File: config.mk
export PLATFORM = asap7
export DESIGN_NAME = stopwatch_ctrl
export DESIGN_NICKNAME = d
export VERILOG_FILES = /design/src/rtl/stopwatch_pkg.sv /design/src/rtl/stopwatch_ctrl_bcd_digit.sv /design/src/rtl/stopwatch_ctrl.sv
export SDC_FILE = /design/constraint.sdc
export NUM_CORES = 1
export LEC_CHECK = 0
export ABC_CLOCK_PERIOD_IN_PS = 580
export CELL_PAD_IN_SITES_DETAIL_PLACEMENT = 2
export CELL_PAD_IN_SITES_GLOBAL_PLACEMENT = 2
export CORE_MARGIN = 2
export CORE_UTILIZATION = 45
export CORNER = TC
export DETAILED_ROUTE_END_ITERATION = 16
export DONT_BUFFER_PORTS = 1
export GPL_TIMING_DRIVEN = 0
export PLACE_DENSITY_LB_ADDON = 0.08
export SETUP_SLACK_MARGIN = 50.0
export SLEW_MARGIN = 25
export SYNTH_ARGS = -nofsm -noshare
export SYNTH_HDL_FRONTEND = slang
export SYNTH_HIERARCHICAL = 1
export SYNTH_MINIMUM_KEEP_SIZE = 0
export SYNTH_SLANG_ARGS = --single-unit
File: constraint.sdc
# times in ps, capacitances in fF
create_clock -name clock_5 -period 580 [get_ports clock_5]
set_input_delay 58 -clock clock_5 [delete_from_list [all_inputs] [get_ports clock_5]]
set_output_delay 58 -clock clock_5 [all_outputs]
set_load 2 [all_outputs]
File: src/rtl/stopwatch_pkg.sv
// +--------------------------------------------------------------------+
// | stopwatch_pkg : shared state encoding and BCD digit constants       |
// | Rev 1.0                                                             |
// +--------------------------------------------------------------------+
`default_nettype none

package stopwatch_pkg;

  typedef enum logic [1:0] {
    IDLE  = 2'd0,
    RUN   = 2'd1,
    PAUSE = 2'd2,
    LAP   = 2'd3
  } sw_state_t;

  localparam int                 c_digit_w    = 4;
  localparam logic [c_digit_w-1:0] c_limit_nine = 4'd9;
  localparam logic [c_digit_w-1:0] c_limit_five = 4'd5;

endpackage

`default_nettype wire

File: src/rtl/stopwatch_ctrl_bcd_digit.sv
// +--------------------------------------------------------------------+
// | bcd_digit : one BCD counter stage, wraps at LIMIT with carry out    |
// | Rev 1.0                                                             |
// +--------------------------------------------------------------------+
`default_nettype none

module bcd_digit
  import stopwatch_pkg::*;
#(
  parameter logic [c_digit_w-1:0] LIMIT = c_limit_nine
) (
  input  logic                 clock_5,
  input  logic                 reset,
  input  logic                 i_clear,
  input  logic                 i_inc,
  output logic [c_digit_w-1:0] o_value,
  output logic                 o_carry
);

  logic [c_digit_w-1:0] r_value;

  // Carry is combinational so the whole chain ripples within the tick cycle.
  assign o_carry = i_inc && (r_value == LIMIT);
  assign o_value = r_value;

  always_ff @(posedge clock_5 or negedge reset) begin
    if (!reset) begin
      r_value <= '0;
    end else if (i_clear) begin
      r_value <= '0;
    end else if (i_inc) begin
      r_value <= o_carry ? '0 : r_value + 1'b1;
    end
  end

endmodule

`default_nettype wire

File: src/rtl/stopwatch_ctrl.sv
// +--------------------------------------------------------------------+
// | stopwatch_ctrl : key-driven BCD stopwatch M:SS.T with wrap pulse    |
// | Optional macro STOPWATCH_LAP_EN adds a LAP (frozen display) state.  |
// | Rev 1.0                                                             |
// +--------------------------------------------------------------------+
`default_nettype none

module stopwatch_ctrl
  import stopwatch_pkg::*;
#(
  parameter int MAX_MIN = 9
) (
  input  logic        clock_5,
  input  logic        reset,
  input  logic        tick_in,
  input  logic        key_start_n,
  input  logic        key_clear_n,
  output logic [15:0] digits,
  output logic        running,
  output logic        wrap_pulse
);

  localparam logic [c_digit_w-1:0] c_max_min = 4'(MAX_MIN);

  logic      r_start_s1, r_start_s2, r_start_prev;
  logic      r_clear_s1, r_clear_s2, r_clear_prev;
  logic [1:0] r_sync_fill;
  logic      w_start_ev, w_clear_ev;

  sw_state_t r_state, w_state_next;
  logic      w_count_en, w_count_clr;
  logic      r_running, r_wrap;

  logic [15:0] w_count;
  logic      w_carry_tenths, w_carry_units, w_carry_tens, w_carry_min;

  // Edge history only arms once the synchronizer holds real pin samples,
  // so a key held low through reset release never yields an event.
  always_ff @(posedge clock_5 or negedge reset) begin
    if (!reset) begin
      r_start_s1   <= 1'b1;
      r_start_s2   <= 1'b1;
      r_clear_s1   <= 1'b1;
      r_clear_s2   <= 1'b1;
      r_sync_fill  <= 2'b00;
      r_start_prev <= 1'b0;
      r_clear_prev <= 1'b0;
    end else begin
      r_start_s1   <= key_start_n;
      r_start_s2   <= r_start_s1;
      r_clear_s1   <= key_clear_n;
      r_clear_s2   <= r_clear_s1;
      r_sync_fill  <= {r_sync_fill[0], 1'b1};
      r_start_prev <= r_start_s2 & r_sync_fill[1];
      r_clear_prev <= r_clear_s2 & r_sync_fill[1];
    end
  end

  assign w_start_ev = r_start_prev & ~r_start_s2;
  assign w_clear_ev = r_clear_prev & ~r_clear_s2;

  always_ff @(posedge clock_5 or negedge reset) begin
    if (!reset) begin
      r_state   <= IDLE;
      r_running <= 1'b0;
      r_wrap    <= 1'b0;
    end else begin
      r_state   <= w_state_next;
      r_running <= (w_state_next == RUN) || (w_state_next == LAP);
      r_wrap    <= w_carry_min;
    end
  end

  // Start always wins over a simultaneous clear.
  always_comb begin
    w_state_next = r_state;
    w_count_clr  = 1'b0;
    w_count_en   = tick_in && ((r_state == RUN) || (r_state == LAP));
    case (r_state)
      IDLE: begin
        if (w_start_ev) w_state_next = RUN;
      end
      RUN: begin
        if (w_start_ev) begin
          w_state_next = PAUSE;
        end
`ifdef STOPWATCH_LAP_EN
        else if (w_clear_ev) begin
          w_state_next = LAP;
        end
`endif
      end
      PAUSE: begin
        if (w_start_ev) begin
          w_state_next = RUN;
        end else if (w_clear_ev) begin
          w_state_next = IDLE;
          w_count_clr  = 1'b1;
        end
      end
`ifdef STOPWATCH_LAP_EN
      LAP: begin
        if (w_start_ev) begin
          w_state_next = PAUSE;
        end else if (w_clear_ev) begin
          w_state_next = RUN;
        end
      end
`endif
      default: w_state_next = IDLE;
    endcase
  end

  bcd_digit #(.LIMIT(c_limit_nine)) u_tenths (
    .clock_5 (clock_5),
    .reset   (reset),
    .i_clear (w_count_clr),
    .i_inc   (w_count_en),
    .o_value (w_count[3:0]),
    .o_carry (w_carry_tenths)
  );

  bcd_digit #(.LIMIT(c_limit_nine)) u_sec_units (
    .clock_5 (clock_5),
    .reset   (reset),
    .i_clear (w_count_clr),
    .i_inc   (w_carry_tenths),
    .o_value (w_count[7:4]),
    .o_carry (w_carry_units)
  );

  bcd_digit #(.LIMIT(c_limit_five)) u_sec_tens (
    .clock_5 (clock_5),
    .reset   (reset),
    .i_clear (w_count_clr),
    .i_inc   (w_carry_units),
    .o_value (w_count[11:8]),
    .o_carry (w_carry_tens)
  );

  bcd_digit #(.LIMIT(c_max_min)) u_minutes (
    .clock_5 (clock_5),
    .reset   (reset),
    .i_clear (w_count_clr),
    .i_inc   (w_carry_tens),
    .o_value (w_count[15:12]),
    .o_carry (w_carry_min)
  );

`ifdef STOPWATCH_LAP_EN
  logic [15:0] r_freeze;

  // Captures the value on display in the cycle the lap is taken.
  always_ff @(posedge clock_5 or negedge reset) begin
    if (!reset) begin
      r_freeze <= '0;
    end else if ((r_state == RUN) && (w_state_next == LAP)) begin
      r_freeze <= w_count;
    end
  end

  assign digits = (r_state == LAP) ? r_freeze : w_count;
`else
  assign digits = w_count;
`endif

  assign running    = r_running;
  assign wrap_pulse = r_wrap;

endmodule

`default_nettype wire

File: asap7_excerpts/config.mk
# From asap7/config.mk (excerpt)
# A value set with ?= is a default, which the design's own settings replace.
export DONT_USE_CELLS          = *x1p*_ASAP7* *xp*_ASAP7*
export DONT_USE_CELLS          += SDF* ICG*
export MIN_ROUTING_LAYER       ?= M2
export MIN_CLK_ROUTING_LAYER   ?= M4
export MAX_ROUTING_LAYER       ?= M7
File: asap7_excerpts/tech.lef
# From asap7/lef/asap7_tech_1x_201209.lef (excerpt)
LAYER M2
  TYPE ROUTING ;
  DIRECTION HORIZONTAL ;
  WIDTH 0.018 ;
  PITCH 0.045 0.036 ;
END M2
LAYER M3
  TYPE ROUTING ;
  DIRECTION VERTICAL ;
  PITCH 0.036 ;
  WIDTH 0.018 ;
END M3
LAYER M4
  TYPE ROUTING ;
  DIRECTION HORIZONTAL ;
  PITCH 0.048 ;
  WIDTH 0.024 ;
END M4
LAYER M5
  TYPE ROUTING ;
  DIRECTION VERTICAL ;
  PITCH 0.048 ;
  WIDTH 0.024 ;
END M5
LAYER M6
  TYPE ROUTING ;
  DIRECTION HORIZONTAL ;
  PITCH 0.064 ;
  WIDTH 0.032 ;
END M6
LAYER M7
  TYPE ROUTING ;
  DIRECTION VERTICAL ;
  PITCH 0.064 ;
  WIDTH 0.032 ;
  TYPE ROUTING ;
  DIRECTION VERTICAL ;
END M7
# From asap7/lef/asap7sc7p5t_28_R_1x_220121a.lef (excerpt)
SITE asap7sc7p5t
  CLASS CORE ;
  SIZE 0.054 BY 0.270 ;
END asap7sc7p5t
File: asap7_excerpts/setRC.tcl
# From asap7/setRC.tcl (excerpt)
# kohm/um and fF/um, for estimates until the routed wires are extracted.
set_layer_rc -layer M2 -resistance 4.62311E-02 -capacitance 1.84542E-01
set_layer_rc -layer M3 -resistance 3.63251E-02 -capacitance 1.53955E-01
set_layer_rc -layer M4 -resistance 2.03083E-02 -capacitance 1.89434E-01
set_layer_rc -layer M5 -resistance 1.93005E-02 -capacitance 1.71593E-01
set_layer_rc -layer M6 -resistance 1.18619E-02 -capacitance 1.76146E-01
set_layer_rc -layer M7 -resistance 1.25311E-02 -capacitance 1.47030E-01
set_wire_rc -signal -resistance 3.23151E-02 -capacitance 1.73323E-01
set_wire_rc -clock -resistance 5.13971E-02 -capacitance 1.44549E-01
File: asap7_excerpts/cells.lib
/* An excerpt, not the whole library; the values are those that the flow read. It holds, for a
   selection of cell families, the type with the most total area after synthesis (run 1). It also
   covers part of the worst setup path after synthesis (run 1). Some of that path's arcs have their
   delay table, in full. Units and nominal conditions, the same in each file, are given once.
   Everything else is left out. */
/* asap7/lib/NLDM/asap7sc7p5t_AO_RVT_TT_nldm_211120.lib.gz */
library (asap7sc7p5t_AO_RVT_TT_nldm_211120) {
  delay_model : table_lookup;
  capacitive_load_unit (1,ff);
  leakage_power_unit : "1pW";
  time_unit : "1ps";
  voltage_unit : "1V";
  input_threshold_pct_fall : 50;
  input_threshold_pct_rise : 50;
  nom_temperature : 25;
  nom_voltage : 0.7;
  output_threshold_pct_fall : 50;
  output_threshold_pct_rise : 50;
  slew_lower_threshold_pct_fall : 10;
  slew_lower_threshold_pct_rise : 10;
  slew_upper_threshold_pct_fall : 90;
  slew_upper_threshold_pct_rise : 90;
  operating_conditions (PVT_0P7V_25C) {
    process : 1;
    temperature : 25;
    voltage : 0.7;
  }
  cell (AO21x1_ASAP7_75t_R) {
    area : 0.08748;
    leakage_power () {
      value : 121.333;
    }
    pin (Y) {
      direction : output;
      function : "(A1 * A2) + (B)";
    }
    pin (A1) {
      direction : input;
      capacitance : 0.556025;
    }
    pin (A2) {
      direction : input;
      capacitance : 0.57002;
    }
    pin (B) {
      direction : input;
      capacitance : 0.570737;
    }
  }
}
/* asap7/lib/NLDM/asap7sc7p5t_INVBUF_RVT_TT_nldm_220122.lib.gz */
library (asap7sc7p5t_INVBUF_RVT_TT_nldm_211120) {
  lu_table_template (delay_template_7x7_x1) {
    variable_1 : input_net_transition;
    variable_2 : total_output_net_capacitance;
  }
  cell (INVx1_ASAP7_75t_R) {
    area : 0.04374;
    leakage_power () {
      value : 51.1588;
    }
    pin (Y) {
      direction : output;
      function : "!A";
    }
    pin (A) {
      direction : input;
      capacitance : 0.619928;
    }
  }
  cell (INVx3_ASAP7_75t_R) {
    area : 0.0729;
    pin (Y) {
      direction : output;
      function : "!A";
      timing () {
        related_pin : "A";
        timing_sense : negative_unate;
        timing_type : combinational;
        cell_rise (delay_template_7x7_x1) {
          index_1 ("5, 10, 20, 40, 80, 160, 320");
          index_2 ("1.44, 2.88, 5.76, 11.52, 23.04, 46.08, 92.16");
          values ( \
            "5.67439, 7.67368, 11.4875, 19.1466, 34.3457, 64.7798, 125.608", \
            "7.34111, 9.49277, 13.3293, 20.9663, 36.239, 66.6244, 127.381", \
            "9.74644, 12.6132, 17.0909, 24.6852, 39.9343, 70.3694, 131.102", \
            "12.9711, 17.0825, 23.2044, 32.3012, 47.6313, 77.7937, 138.528", \
            "17.4145, 23.0968, 31.5099, 44.1466, 62.6598, 93.1157, 153.597", \
            "23.4806, 31.1677, 43.0006, 60.4669, 86.3194, 123.729, 184.515", \
            "31.9777, 42.3692, 58.5089, 82.7628, 118.345, 170.344, 244.917" \
          );
        }
      }
    }
    pin (A) {
      direction : input;
      capacitance : 1.76686;
    }
  }
}
/* asap7/lib/NLDM/asap7sc7p5t_SEQ_RVT_TT_nldm_220123.lib */
library (asap7sc7p5t_SEQ_RVT_TT_nldm_220123) {
  lu_table_template (delay_template_7x7) {
    variable_1 : input_net_transition;
    variable_2 : total_output_net_capacitance;
  }
  cell (DFFASRHQNx1_ASAP7_75t_R) {
    area : 0.37908;
    leakage_power () {
      value : 288.555;
    }
    pin (QN) {
      direction : output;
      function : "IQN";
      timing () {
        related_pin : "CLK";
        timing_sense : non_unate;
        timing_type : rising_edge;
        cell_fall (delay_template_7x7) {
          index_1 ("5, 10, 20, 40, 80, 160, 320");
          index_2 ("0.72, 1.44, 2.88, 5.76, 11.52, 23.04, 46.08");
          values ( \
            "52.3163, 58.133, 67.2161, 80.6453, 102.26, 141.037, 216.121", \
            "54.0278, 59.8579, 68.9454, 82.3745, 103.994, 142.767, 217.848", \
            "57.3852, 63.2169, 72.3062, 85.7377, 107.359, 146.133, 221.215", \
            "63.0432, 68.8819, 77.9739, 91.4094, 113.046, 151.79, 226.828", \
            "71.2421, 77.1001, 86.1947, 99.6339, 121.274, 160.028, 235.072", \
            "82.509, 88.3227, 97.4044, 110.844, 132.466, 171.227, 246.26", \
            "97.6352, 103.419, 112.47, 125.896, 147.549, 186.348, 261.403" \
          );
        }
      }
    }
    pin (CLK) {
      direction : input;
      capacitance : 0.462899;
    }
    pin (D) {
      direction : input;
      capacitance : 0.561679;
    }
    pin (RESETN) {
      direction : input;
      capacitance : 0.73979;
    }
    pin (SETN) {
      direction : input;
      capacitance : 1.07945;
    }
    ff (IQN,IQNN) {
      clear : "!SETN";
      clocked_on : "CLK";
      next_state : "!D";
      preset : "!RESETN";
    }
  }
}
/* asap7/lib/NLDM/asap7sc7p5t_SIMPLE_RVT_TT_nldm_211120.lib.gz */
library (asap7sc7p5t_SIMPLE_RVT_TT_nldm_211120) {
  lu_table_template (delay_template_7x7_x1) {
    variable_1 : input_net_transition;
    variable_2 : total_output_net_capacitance;
  }
  cell (NAND2x1_ASAP7_75t_R) {
    area : 0.08748;
    leakage_power () {
      value : 91.2355;
    }
    pin (Y) {
      direction : output;
      function : "(!A) + (!B)";
    }
    pin (A) {
      direction : input;
      capacitance : 0.990183;
    }
    pin (B) {
      direction : input;
      capacitance : 0.990331;
    }
  }
  cell (OR4x1_ASAP7_75t_R) {
    area : 0.10206;
    leakage_power () {
      value : 88.8269;
    }
    pin (Y) {
      direction : output;
      function : "(A) + (B) + (C) + (D)";
      timing () {
        related_pin : "D";
        timing_sense : positive_unate;
        timing_type : combinational;
        cell_fall (delay_template_7x7_x1) {
          index_1 ("5, 10, 20, 40, 80, 160, 320");
          index_2 ("0.72, 1.44, 2.88, 5.76, 11.52, 23.04, 46.08");
          values ( \
            "36.674, 40.7448, 47.3437, 58.3922, 78.1093, 115.792, 190.54", \
            "37.6846, 41.7428, 48.3407, 59.393, 79.099, 116.809, 191.546", \
            "39.549, 43.6281, 50.2253, 61.2706, 80.98, 118.685, 193.412", \
            "42.9612, 47.0284, 53.5922, 64.6341, 84.3385, 122.039, 196.768", \
            "47.8582, 52.0525, 58.8766, 70.0989, 89.9795, 127.712, 202.461", \
            "54.7942, 59.236, 66.3184, 77.8726, 98.0583, 136.125, 210.858", \
            "65.7483, 70.5089, 78.165, 90.1969, 110.737, 148.931, 224.166" \
          );
        }
      }
    }
    pin (A) {
      direction : input;
      capacitance : 0.596175;
    }
    pin (B) {
      direction : input;
      capacitance : 0.551855;
    }
    pin (C) {
      direction : input;
      capacitance : 0.547777;
    }
    pin (D) {
      direction : input;
      capacitance : 0.567232;
    }
  }
}
Use of the excerpt's cells after synthesis (run 1).
Cells by type: DFFASRHQNx1 (number 27, area 10.235 um2); AO21x1 (number 12, area 1.050 um2); INVx1 (number 15, area 0.656 um2); NAND2x1 (number 7, area 0.612 um2); OR4x1 (number 6, area 0.612 um2); INVx3 (number 4, area 0.292 um2); other types (25) (number 71, area 7.013 um2); all cells (number 142, area 20.470 um2).

Cell delays on the worst setup path before layout (run 1). No wires, ideal clock.

Kind: reg2reg. Launch clock arrival: 0.0 ps.

Arcs: DFFASRHQNx1 (pins CLK -> QN, edges rise -> fall, input transition 0.0 ps, fanout 3, load capacitance 2.74 fF, cell delay 64.6 ps, arrival at the output 64.6 ps); INVx3 (pins A -> Y, edges fall -> rise, input transition 37.2 ps, fanout 4, load capacitance 3.63 fF, cell delay 18.0 ps, arrival at the output 82.6 ps); AND2x2 (pins A -> Y, edges rise -> rise, input transition 20.4 ps, fanout 3, load capacitance 3.12 fF, cell delay 27.4 ps, arrival at the output 110.0 ps); AND2x4 (pins B -> Y, edges rise -> rise, input transition 19.0 ps, fanout 5, load capacitance 3.26 fF, cell delay 23.5 ps, arrival at the output 133.5 ps); AND4x2 (pins D -> Y, edges rise -> rise, input transition 12.5 ps, fanout 3, load capacitance 3.12 fF, cell delay 42.6 ps, arrival at the output 176.1 ps); AND2x4 (pins B -> Y, edges rise -> rise, input transition 24.7 ps, fanout 5, load capacitance 3.26 fF, cell delay 25.0 ps, arrival at the output 201.1 ps); AND4x2 (pins D -> Y, edges rise -> rise, input transition 12.7 ps, fanout 6, load capacitance 3.63 fF, cell delay 43.9 ps, arrival at the output 245.0 ps); AND5x1 (pins E -> Y, edges rise -> rise, input transition 26.9 ps, fanout 3, load capacitance 3.12 fF, cell delay 53.3 ps, arrival at the output 298.3 ps); INVx2 (pins A -> Y, edges rise -> fall, input transition 37.1 ps, fanout 2, load capacitance 1.13 fF, cell delay 11.2 ps, arrival at the output 309.5 ps); OR4x1 (pins D -> Y, edges fall -> fall, input transition 12.0 ps, fanout 1, load capacitance 0.57 fF, cell delay 37.2 ps, arrival at the output 346.8 ps); AO21x1 (pins A2 -> Y, edges fall -> fall, input transition 13.5 ps, fanout 1, load capacitance 0.96 fF, cell delay 22.4 ps, arrival at the output 369.1 ps); AOI21x1 (pins A2 -> Y, edges fall -> rise, input transition 11.5 ps, fanout 1, load capacitance 0.56 fF, cell delay 11.4 ps, arrival at the output 380.5 ps).

Data arrival time: 380.5 ps. Data required time: 551.9 ps. Slack: 171.4 ps.

==> results of run 1 <==
## worst register-to-register path, delay by kind of cell, from the launching register on
| family | cells | stage delay [ps] |
|---|---|---|
| AO/OA/AOI/OAI | 2 | 36 |
| flip-flops | 1 | 81 |
| AND/OR/NAND/NOR | 7 | 265 |
| buffers and inverters | 2 | 33 |
## cells in the mapped netlist
library cell,count,area (µm²)
DFFASRHQNx1,27,10.2
INVx1,15,0.656
AO21x1,12,1.05
INVx2,7,0.408
NAND2x1,7,0.612
NOR2x1,6,0.525
OR4x1,6,0.612
TIEHIx1,5,0.219
AND2x2,4,0.350
AND3x1,4,0.350
AND3x2,4,0.408
AND4x2,4,0.467
INVx3,4,0.292
OA21x2,4,0.408
AND2x4,3,0.437
AOI21x1,3,0.350
BUFx4f,3,0.350
INVx4,3,0.262
INVx5,3,0.306
OR2x2,3,0.262
XNOR2x2,3,0.481
OA211x2,2,0.233
OAI21x1,2,0.233
AND4x1,1,0.102
AND5x1,1,0.117
AO21x2,1,0.102
OAI22x1,1,0.146
OR3x1,1,0.0875
OR5x1,1,0.117
OR5x2,1,0.131
XOR2x2,1,0.160
## registers in the layout (all words and copies together), names as in the netlist
signal               flops
r_start_s1               1
r_clear_s1               1
r_clear_s2               1
wrap_pulse               1
u_minutes/o_value        4
u_sec_units/o_value      4
r_start_s2               1
u_tenths/o_value         4
r_sync_fill              2
r_clear_prev             1
r_state                  2
u_sec_tens/o_value       4
r_start_prev             1
## path summary, 6_finish.rpt
check	to	slack, ps
max	u_minutes/o_value[3]$_DFFE_PN0P_	151
min	r_start_s1$_DFF_PN1_	12
max reg2reg	u_minutes/o_value[3]$_DFFE_PN0P_	151
min reg2reg	r_sync_fill[1]$_DFF_PN0_	40
max in group asynchronous	r_clear_s1$_DFF_PN1_	505
min in group asynchronous	r_state[1]$_DFF_PN0_	14
## per-stage QoR
step	instance area [µm²]	power, mW	instances
after floorplan	21.5	0.154	165
after CTS	23.5	0.188	222
after global routing	23.5	0.195	222
after detailed placement	22.9	0.164	213
after global placement	22.9	0.162	213
final	23.5	0.187	222
## kinds of logic (layout without fill, tap and decap cells)
kind of cell    Yosys count  in the layout  synth area share
other cells               5             28            0.0107
compound gates           25             25             0.123
xor+xnor                  4              4            0.0313
flops                    27             27             0.500
buf+inv                  35             44             0.111
simple gates             46             46             0.224
## area by class of cell
cell class	instances	area share
multi-input cells	75	0.329
plain buffers	3	0.0149
repair buffers	5	0.0155
flip-flops and latches	27	0.435
clock inverters	1	0.00372
clock buffers	3	0.00929
inverters	32	0.0817
tie cells	28	0.0520
well taps	48	0.0594
## power by group through the flow
stage / clock network [mW] / registers, mW / logic (mW)
2_1_floorplan: 0 / 0.0827 / 0.0716
3_3_place_gp: 0 / 0.0844 / 0.0774
3_5_place_dp: 0 / 0.0850 / 0.0788
4_1_cts: 0.0244 / 0.0833 / 0.0806
5_1_grt: 0.0259 / 0.0845 / 0.0845
6_report: 0.0240 / 0.0831 / 0.0796
## layer usage
| layer | up-vias | track usage |
|---|---|---|
| M1 | 489 | - |
| M2 | 724 | 0.0840 |
| M3 | 54 | 0.0898 |
| M4 | 18 | 0.0228 |
| M5 | 0 | 0.0172 |
| M6 | 0 | 0 |
| M7 | - | 0 |
==> impl_metrics.ini, run 1 <==
[run_status]
status = finished clean

[final_layout]
multi_input_area_um2 = 7.74
drive_above_1_share = 0.339
final_common_cell = TIEHIx1
fin_util = 0.547
num_antenna_cells = 0
nFillCells = 307
area_delta_synth_final_pct = 15.0
final_cell_mix = TIEHIx1, DFFASRHQNx1, INVx1
ff_latch_area_um2 = 10.2
layout.nets = 180

[timing]
hold_viol = 0
fin_ws_ps = 151
hold_slack_ps = 12.0
max_freq_mhz = 2330
slew_violations = 0
tns_ps = 0
grt_setup_unrepaired = no
setup_violations = 0
max_slew_margin = 0.592
fin_skew_ps = 6.79
min_period_ps = 429
tightest_slew_ps = 131
fin_crit_sh = 0.740

[cts]
cts-hold-fix-buffers = 5
cts_resized = 0
clock-sinks = 27
cts_setup_buffers = 0
clock_latency_ps = 54
cts-root-buf = BUFx2
clk_pin_slew_ps = 50
htree_levels = 1
cts_tree = built
numCtsBuffers = 3
ctsLongestPathBuffers = 2

[setup_path]
worstSetupStartpointType = flip-flop
cp_num_buf_inv = 2
cpPeakStageDelay_ps = 81
critPathKind = flip-flop to flip-flop
r2r-start = r_state[0]$_DFF_PN0_
required_ps = 620
cp.arrival_ps = 469
cp_cell_sequence = INVx3 -> AND2x2 -> AND2x4 -> AND4x2 -> AND2x4 -> AND4x2 -> AND5x1 -> INVx2 -> OR4x1 -> AO21x1 -> AOI21x1
path_delay_family = simple AND/OR/NAND/NOR gates
worst-path-stages = 11
endpoint_kind = flip-flop
worstPathMaxFanout = 6
crit_start = r_state[0]$_DFF_PN0_
cpMaxStageDelayCell = DFFASRHQNx1
rr_worst_depth = 11

[job]
maxCapViolCount = 0

[pwr]
sw_frac_of_total = 0.427
power_leakage_nw = 16.4
pwr-share-seq = 0.445
combPwrFrac = 0.426
p_int_mw = 0.107
ir_worst_vdd_uv = 1430
power_switching_mw = 0.0798
p_per_area_nw_per_um2 = 7930
clkPwrFrac = 0.129

[grt]
grt_max_degree = 28
globalRouteOverflowTotal = 0
grt_pass1_vias = 1328
global_route.usage.total = 0.0438
grt_pass1_wl_um = 642

[drt]
route.m4.wl_um = 37
drt_iter0_drc = 46
top_layer_used = M5
route.detailed.drc = 0
vias = 1285
wl_m3_um = 190
wirelength_um = 385
avgViaCountPerCell = 5.79
wl_m2_um = 137
final_antenna_net_count = 0
drt_pass1_iterations = 2
avgRoutedWirePerCell_um = 1.73

[yosys]
synth_cells = 142
synth-seq-area-share = 0.500
ys_ff_latch = 27
syn_area_per_cell_um2 = 0.144
synth_area_um2 = 20.5
ys_types = 31
yosys_warnings = 36

[floorplan]
pin_count = 23
dieArea_um2 = 115
rows = 24
core-area_um2 = 43.0
start_util = 0.476
die-width_um = 10.7
fp.dieH_um = 10.7

[placed_design]
place_hpwl_um = 286
gp_congestion = 0.529
portBuffers = 0
place_ws_ps = 153

[hold_path]
hp-class = input port to flip-flop
holdCritStartpoint = key_start_n
hold_depth = 2
Power figures use the tool's default switching activity.
==> run 2: changes to the inputs <==
--- a/config.mk
+++ b/config.mk
@@ -5,11 +5,11 @@
 export SDC_FILE = /design/constraint.sdc
 export NUM_CORES = 1
 export LEC_CHECK = 0
-export ABC_CLOCK_PERIOD_IN_PS = 580
+export ABC_CLOCK_PERIOD_IN_PS = 384
 export CELL_PAD_IN_SITES_DETAIL_PLACEMENT = 2
 export CELL_PAD_IN_SITES_GLOBAL_PLACEMENT = 2
 export CORE_MARGIN = 2
-export CORE_UTILIZATION = 45
+export CORE_UTILIZATION = 37
 export CORNER = TC
 export DETAILED_ROUTE_END_ITERATION = 16
 export DONT_BUFFER_PORTS = 1
==> constraint.sdc (replaced) <==
# times in ps, capacitances in fF
create_clock -name clock_5 -period 384 [get_ports clock_5]
set_input_delay 38.4 -clock clock_5 [delete_from_list [all_inputs] [get_ports clock_5]]
set_output_delay 38.4 -clock clock_5 [all_outputs]
set_load 2 [all_outputs]
==> run 2 against run 1 <==
Cell count grew 8.1%. Critical path type unchanged. Final area increased by 7.4%. Maximum frequency rose by 17%. Largest cell class unchanged. Largest power group is now combinational cells. Highest routed layer unchanged. Total power rose by 60%. Setup slack worse by 130 ps. Sequential share of layout area decreased by 3.0 points. Die area is 13% higher. Via count grew 6.7%. Clock power up 86%. Worst hold slack worse by 0.12 ps.
==> impl_metrics.ini, run 2 (synthesized netlist as in run 1, its figures left out) <==
[run_status]
status = finished clean

[setup_path]
r2r-start = r_state[0]$_DFF_PN0_
rr_worst_depth = 11
critPathKind = flip-flop to flip-flop
endpoint_kind = flip-flop
worstSetupStartpointType = flip-flop
r2r-end = u_minutes/o_value[3]$_DFFE_PN0P_
required_ps = 417
cp.arrival_ps = 401
worstPathMaxFanout = 4
ff2ff_setup_slack_ps = 16

[timing]
setup_violations = 0
tightest_slew_ps = 131
min_period_ps = 368
slew_violations = 0
hold_viol = 0
max_slew_margin = 0.589
max_freq_mhz = 2720
grt_setup_unrepaired = yes
fin_crit_sh = 0.958
fin_skew_ps = 5.21
fin_ws_ps = 16.3

[cts]
clock_latency_ps = 52
ctsLongestPathBuffers = 2
htree_levels = 1
numCtsBuffers = 3
clock-sinks = 27
cts_tree = built
clk_pin_slew_ps = 47
cts-root-buf = BUFx2

[pwr]
p_per_area_nw_per_um2 = 11800
pwr-share-seq = 0.421
p_int_mw = 0.176
sw_frac_of_total = 0.410
ir_worst_vdd_uv = 2200
combPwrFrac = 0.430
power.total_mw = 0.299
clkPwrFrac = 0.149
power_switching_mw = 0.122
power_leakage_nw = 19.4

[final_layout]
area_delta_synth_final_pct = 23.6
final_cell_mix = TIEHIx1, DFFASRHQNx1, INVx1
layout.nets = 194
nFillCells = 355
final_common_cell = TIEHIx1
drive_above_1_share = 0.399
num_antenna_cells = 0

[placed_design]
place_ws_ps = -18.3
gp_congestion = 0.557
portBuffers = 0
place_hpwl_um = 291

[drt]
route.detailed.drc = 0
drt_iter0_drc = 20
drt_pass1_iterations = 2
wl_m3_um = 191
wl_m2_um = 172
vias = 1371
route.m4.wl_um = 35
final_antenna_net_count = 0
wirelength_um = 411
avgViaCountPerCell = 5.71
avgRoutedWirePerCell_um = 1.71

[hold_path]
holdCritStartpoint = key_start_n
min_to = r_start_s1$_DFF_PN1_
hp-class = input port to flip-flop
hold_depth = 3

[floorplan]
core-area_um2 = 51.6
rows = 26
start_util = 0.397
fp.dieH_um = 11.4
pin_count = 23
dieArea_um2 = 131
die-width_um = 11.4

[job]
maxCapViolCount = 0

[grt]
global_route.usage.total = 0.0386
grt_pass1_wl_um = 674
globalRouteOverflowTotal = 0
grt_pass1_vias = 1348
grt_max_degree = 28
==> run 2: how the worst max path moves through the flow <==
stage	slack, ps	start	end
6_report	16	r_state[0]$_DFF_PN0_	u_minutes/o_value[3]$_DFFE_PN0P_
5_1_grt	6	r_state[0]$_DFF_PN0_	u_minutes/o_value[3]$_DFFE_PN0P_
4_1_cts	15	r_state[0]$_DFF_PN0_	u_minutes/o_value[3]$_DFFE_PN0P_
3_5_place_dp	-18	r_state[0]$_DFF_PN0_	u_minutes/o_value[3]$_DFFE_PN0P_
3_3_place_gp	-14	r_state[0]$_DFF_PN0_	u_minutes/o_value[3]$_DFFE_PN0P_
2_1_floorplan	4	r_state[0]$_DFF_PN0_	u_minutes/o_value[3]$_DFFE_PN0P_
==> run 2: per-layer routing <==
metal  vias to the layer above  GRT usage  share of wire
M4                          14     0.0179          0.085
M3                          65     0.0766           0.46
M7                           -          0              0
M6                           0          0              0
M1                         517          -              -
M5                           0     0.0107          0.027
M2                         775     0.0823           0.42
==> run 2: metrics by stage <==
stage	instance area, µm²	util	instances	setup TNS, ps	hold slack, ps
after CTS	24.9	0.484	237	0	8.85
after global placement	23.2	0.451	217	-14.6	17.9
final	25.3	0.491	240	0	11.9
after global routing	25.3	0.491	240	0	9.16
after detailed placement	23.2	0.451	217	-29.1	17.3
after floorplan	21.7	-	165	0	11.7
==> run 2: what timing repair did <==
item                                    CTS  global route
endpoints found under the setup margin    8             8
gates cloned                              0             0
hold buffers                              8             0
gates resized for setup                   0             4
hold endpoints to repair                 29             0
setup buffers                             8             3
pin swaps                                 3             5
==> run 2: final cells by class <==
| class | count | area (µm²) | share of cell area |
|---|---|---|---|
| Tie cell | 28 | 1.22 | 0.0484 |
| Timing Repair Buffer | 19 | 1.60 | 0.0634 |
| Tap cell | 52 | 1.52 | 0.0599 |
| Inverter | 32 | 1.97 | 0.0778 |
| Sequential cell | 27 | 10.2 | 0.405 |
| Buffer | 3 | 0.350 | 0.0138 |
| Multi-Input combinational cell | 75 | 7.98 | 0.315 |
| Clock buffer | 4 | 0.423 | 0.0167 |
==> run 2: worst max-delay path: stages (launching register included) <==
cell	delay (ps)
DFFASRHQNx1	77
INVx3	20
AND2x4	22
AND2x4	19
AND4x2	35
AND2x4	21
AND4x2	37
AND5x2	39
INVx2	10
OR4x1	33
AO21x1	24
AOI21x1	11
==> run 2: power groups by stage <==
stage | sequential, mW | clock (mW) | combinational (mW)
after floorplan | 0.125 | 0 | 0.109
after global placement | 0.128 | 0 | 0.119
after detailed placement | 0.129 | 0 | 0.121
after CTS | 0.126 | 0.0456 | 0.129
after global routing | 0.128 | 0.0474 | 0.136
final | 0.126 | 0.0446 | 0.128
==> run 3: changes to the inputs <==
--- a/config.mk
+++ b/config.mk
@@ -9,8 +9,10 @@
 export CELL_PAD_IN_SITES_DETAIL_PLACEMENT = 2
 export CELL_PAD_IN_SITES_GLOBAL_PLACEMENT = 2
 export CORE_MARGIN = 2
-export CORE_UTILIZATION = 37
+export CORE_UTILIZATION = 39
 export CORNER = TC
+export CTS_BUF_LIST = BUFx2_ASAP7_75t_R
+export CTS_CLUSTER_DIAMETER = 5
 export DETAILED_ROUTE_END_ITERATION = 16
 export DONT_BUFFER_PORTS = 1
 export GPL_TIMING_DRIVEN = 0
==> run 3 against run 2 <==
Total power fell by 3.0%. Setup slack better by 0.19 ps. Count of clock-buffer cells in the layout is 1 lower. Critical path depth unchanged. Sequential share of layout area about the same. Global-route usage is 0.25 points higher. Die area is 3.4% lower. Flip-flop and latch count did not move. Register-to-register slack is essentially flat. Utilization grew 1.1 points. Largest cell class unchanged. Highest routed layer unchanged.
==> impl_metrics.ini, run 3 (synthesized netlist as in run 1, its figures left out) <==
[run_status]
status = finished clean

[drt]
drt_pass1_iterations = 2
route.detailed.drc = 0
vias = 1376
avgViaCountPerCell = 5.71
avgRoutedWirePerCell_um = 1.72
wl_m2_um = 161
final_antenna_net_count = 0
route.m4.wl_um = 33
wirelength_um = 414
wl_m3_um = 203
drt_iter0_drc = 36

[grt]
grt_pass1_wl_um = 671
grt_max_degree = 28
globalRouteOverflowTotal = 0
grt_pass1_vias = 1413
global_route.usage.total = 0.0410

[pwr]
power_leakage_nw = 19.5
p_per_area_nw_per_um2 = 11500
ir_worst_vdd_uv = 2120

[setup_path]
worstPathMaxFanout = 4
rr_worst_depth = 11
cp.arrival_ps = 401
worstSetupStartpointType = flip-flop
required_ps = 418
endpoint_kind = flip-flop
critPathKind = flip-flop to flip-flop

[placed_design]
place_hpwl_um = 295
portBuffers = 0
dp_cells = 217
placed_cell_area_um2 = 23.2
gp_congestion = 0.555

[final_layout]
drive_above_1_share = 0.402
layout.nets = 195
area_delta_synth_final_pct = 23.5
final_common_cell = TIEHIx1
fin_area_um2 = 25.3
num_antenna_cells = 0
final_cell_mix = TIEHIx1, DFFASRHQNx1, INVx1
final_cells = 241

[timing]
fin_skew_ps = 6.62
fin_crit_sh = 0.957
max_slew_margin = 0.598
max_freq_mhz = 2720
hold_viol = 0
min_period_ps = 368
tightest_slew_ps = 128
grt_setup_unrepaired = yes
setup_violations = 0
slew_violations = 0

[cts]
clock_latency_ps = 53
numCtsBuffers = 3
cts-root-buf = BUFx2
ctsLongestPathBuffers = 2
clk_pin_slew_ps = 50
htree_levels = 1
cts_tree = built
clock-sinks = 27

[floorplan]
start_util = 0.406
fp.dieH_um = 11.2
core-area_um2 = 50.4
dieArea_um2 = 126
pin_count = 23
rows = 26
die-width_um = 11.2

[hold_path]
hp-class = input port to flip-flop
hold_depth = 3

[job]
maxCapViolCount = 0
run 3: repair_timing:
item / in CTS / in global routing
resized for setup: 3 / 2
hold endpoints to repair: 29 / 0
setup endpoints to repair: 8 / 9
pin swaps: 6 / 2
hold buffers: 8 / 0
setup buffers: 10 / 2
run 3: report_power, final:
group | total (mW) | internal (mW) | switching (mW)
sequential | 0.126 | 0.0993 | 0.0263
combinational | 0.129 | 0.0584 | 0.0708
clock | 0.0350 | 0.00888 | 0.0261
total | 0.290 | 0.167 | 0.123
run 3: worst paths after layout:
kind                                               endpoint  slack, ps            startpoint
max                        u_minutes/o_value[3]$_DFFE_PN0P_         16  r_state[0]$_DFF_PN0_
min                                    r_clear_s1$_DFF_PN1_          9           key_clear_n
max reg2reg                u_minutes/o_value[3]$_DFFE_PN0P_         16  r_state[0]$_DFF_PN0_
min reg2reg                            r_start_s2$_DFF_PN1_         45  r_start_s1$_DFF_PN1_
max in group asynchronous              r_start_s1$_DFF_PN1_        305                 reset
min in group asynchronous   u_tenths/o_value[1]$_DFFE_PN0P_         13                 reset
run 3: through the flow:
step	total power [mW]	hold slack, ps	setup TNS, ps	utilization	worst slack (ps)
floorplan	0.235	11.7	0	-	3.79
global placement	0.247	17.6	-14.4	0.461	-14.1
detailed placement	0.250	17.5	-33.2	0.461	-20.9
CTS	0.290	10.3	0	0.497	14.1
global route	0.301	9.00	0	0.501	5.31
finish	0.290	9.43	0	0.501	16.5
run 3: critical path, cell delays in order, from the launching register on:
cell	delay (ps)
DFFASRHQNx1	77
INVx3	20
AND2x4	22
AND2x4	19
AND4x2	35
AND2x4	21
AND4x2	37
AND5x2	39
INVx2	10
OR4x1	33
AO21x1	25
AOI21x1	12
run 3: area by class of cell:
type,count,area (µm²)
Fill cell,358,25.1
Buffer,3,0.350
Tap cell,52,1.52
Multi-Input combinational cell,75,7.98
Timing Repair Buffer,20,1.75
Tie cell,28,1.22
Clock buffer,3,0.219
Inverter,32,1.95
Sequential cell,27,10.2
Clock inverter,1,0.0583
run 3: metal layers:
metal	GRT usage	vias up	part of all wire
M7	0	-	0
M3	0.0868	62	0.49
M4	0.0186	18	0.080
M2	0.0835	777	0.39
M6	0	0	0
M1	-	519	-
M5	0.00956	0	0.036
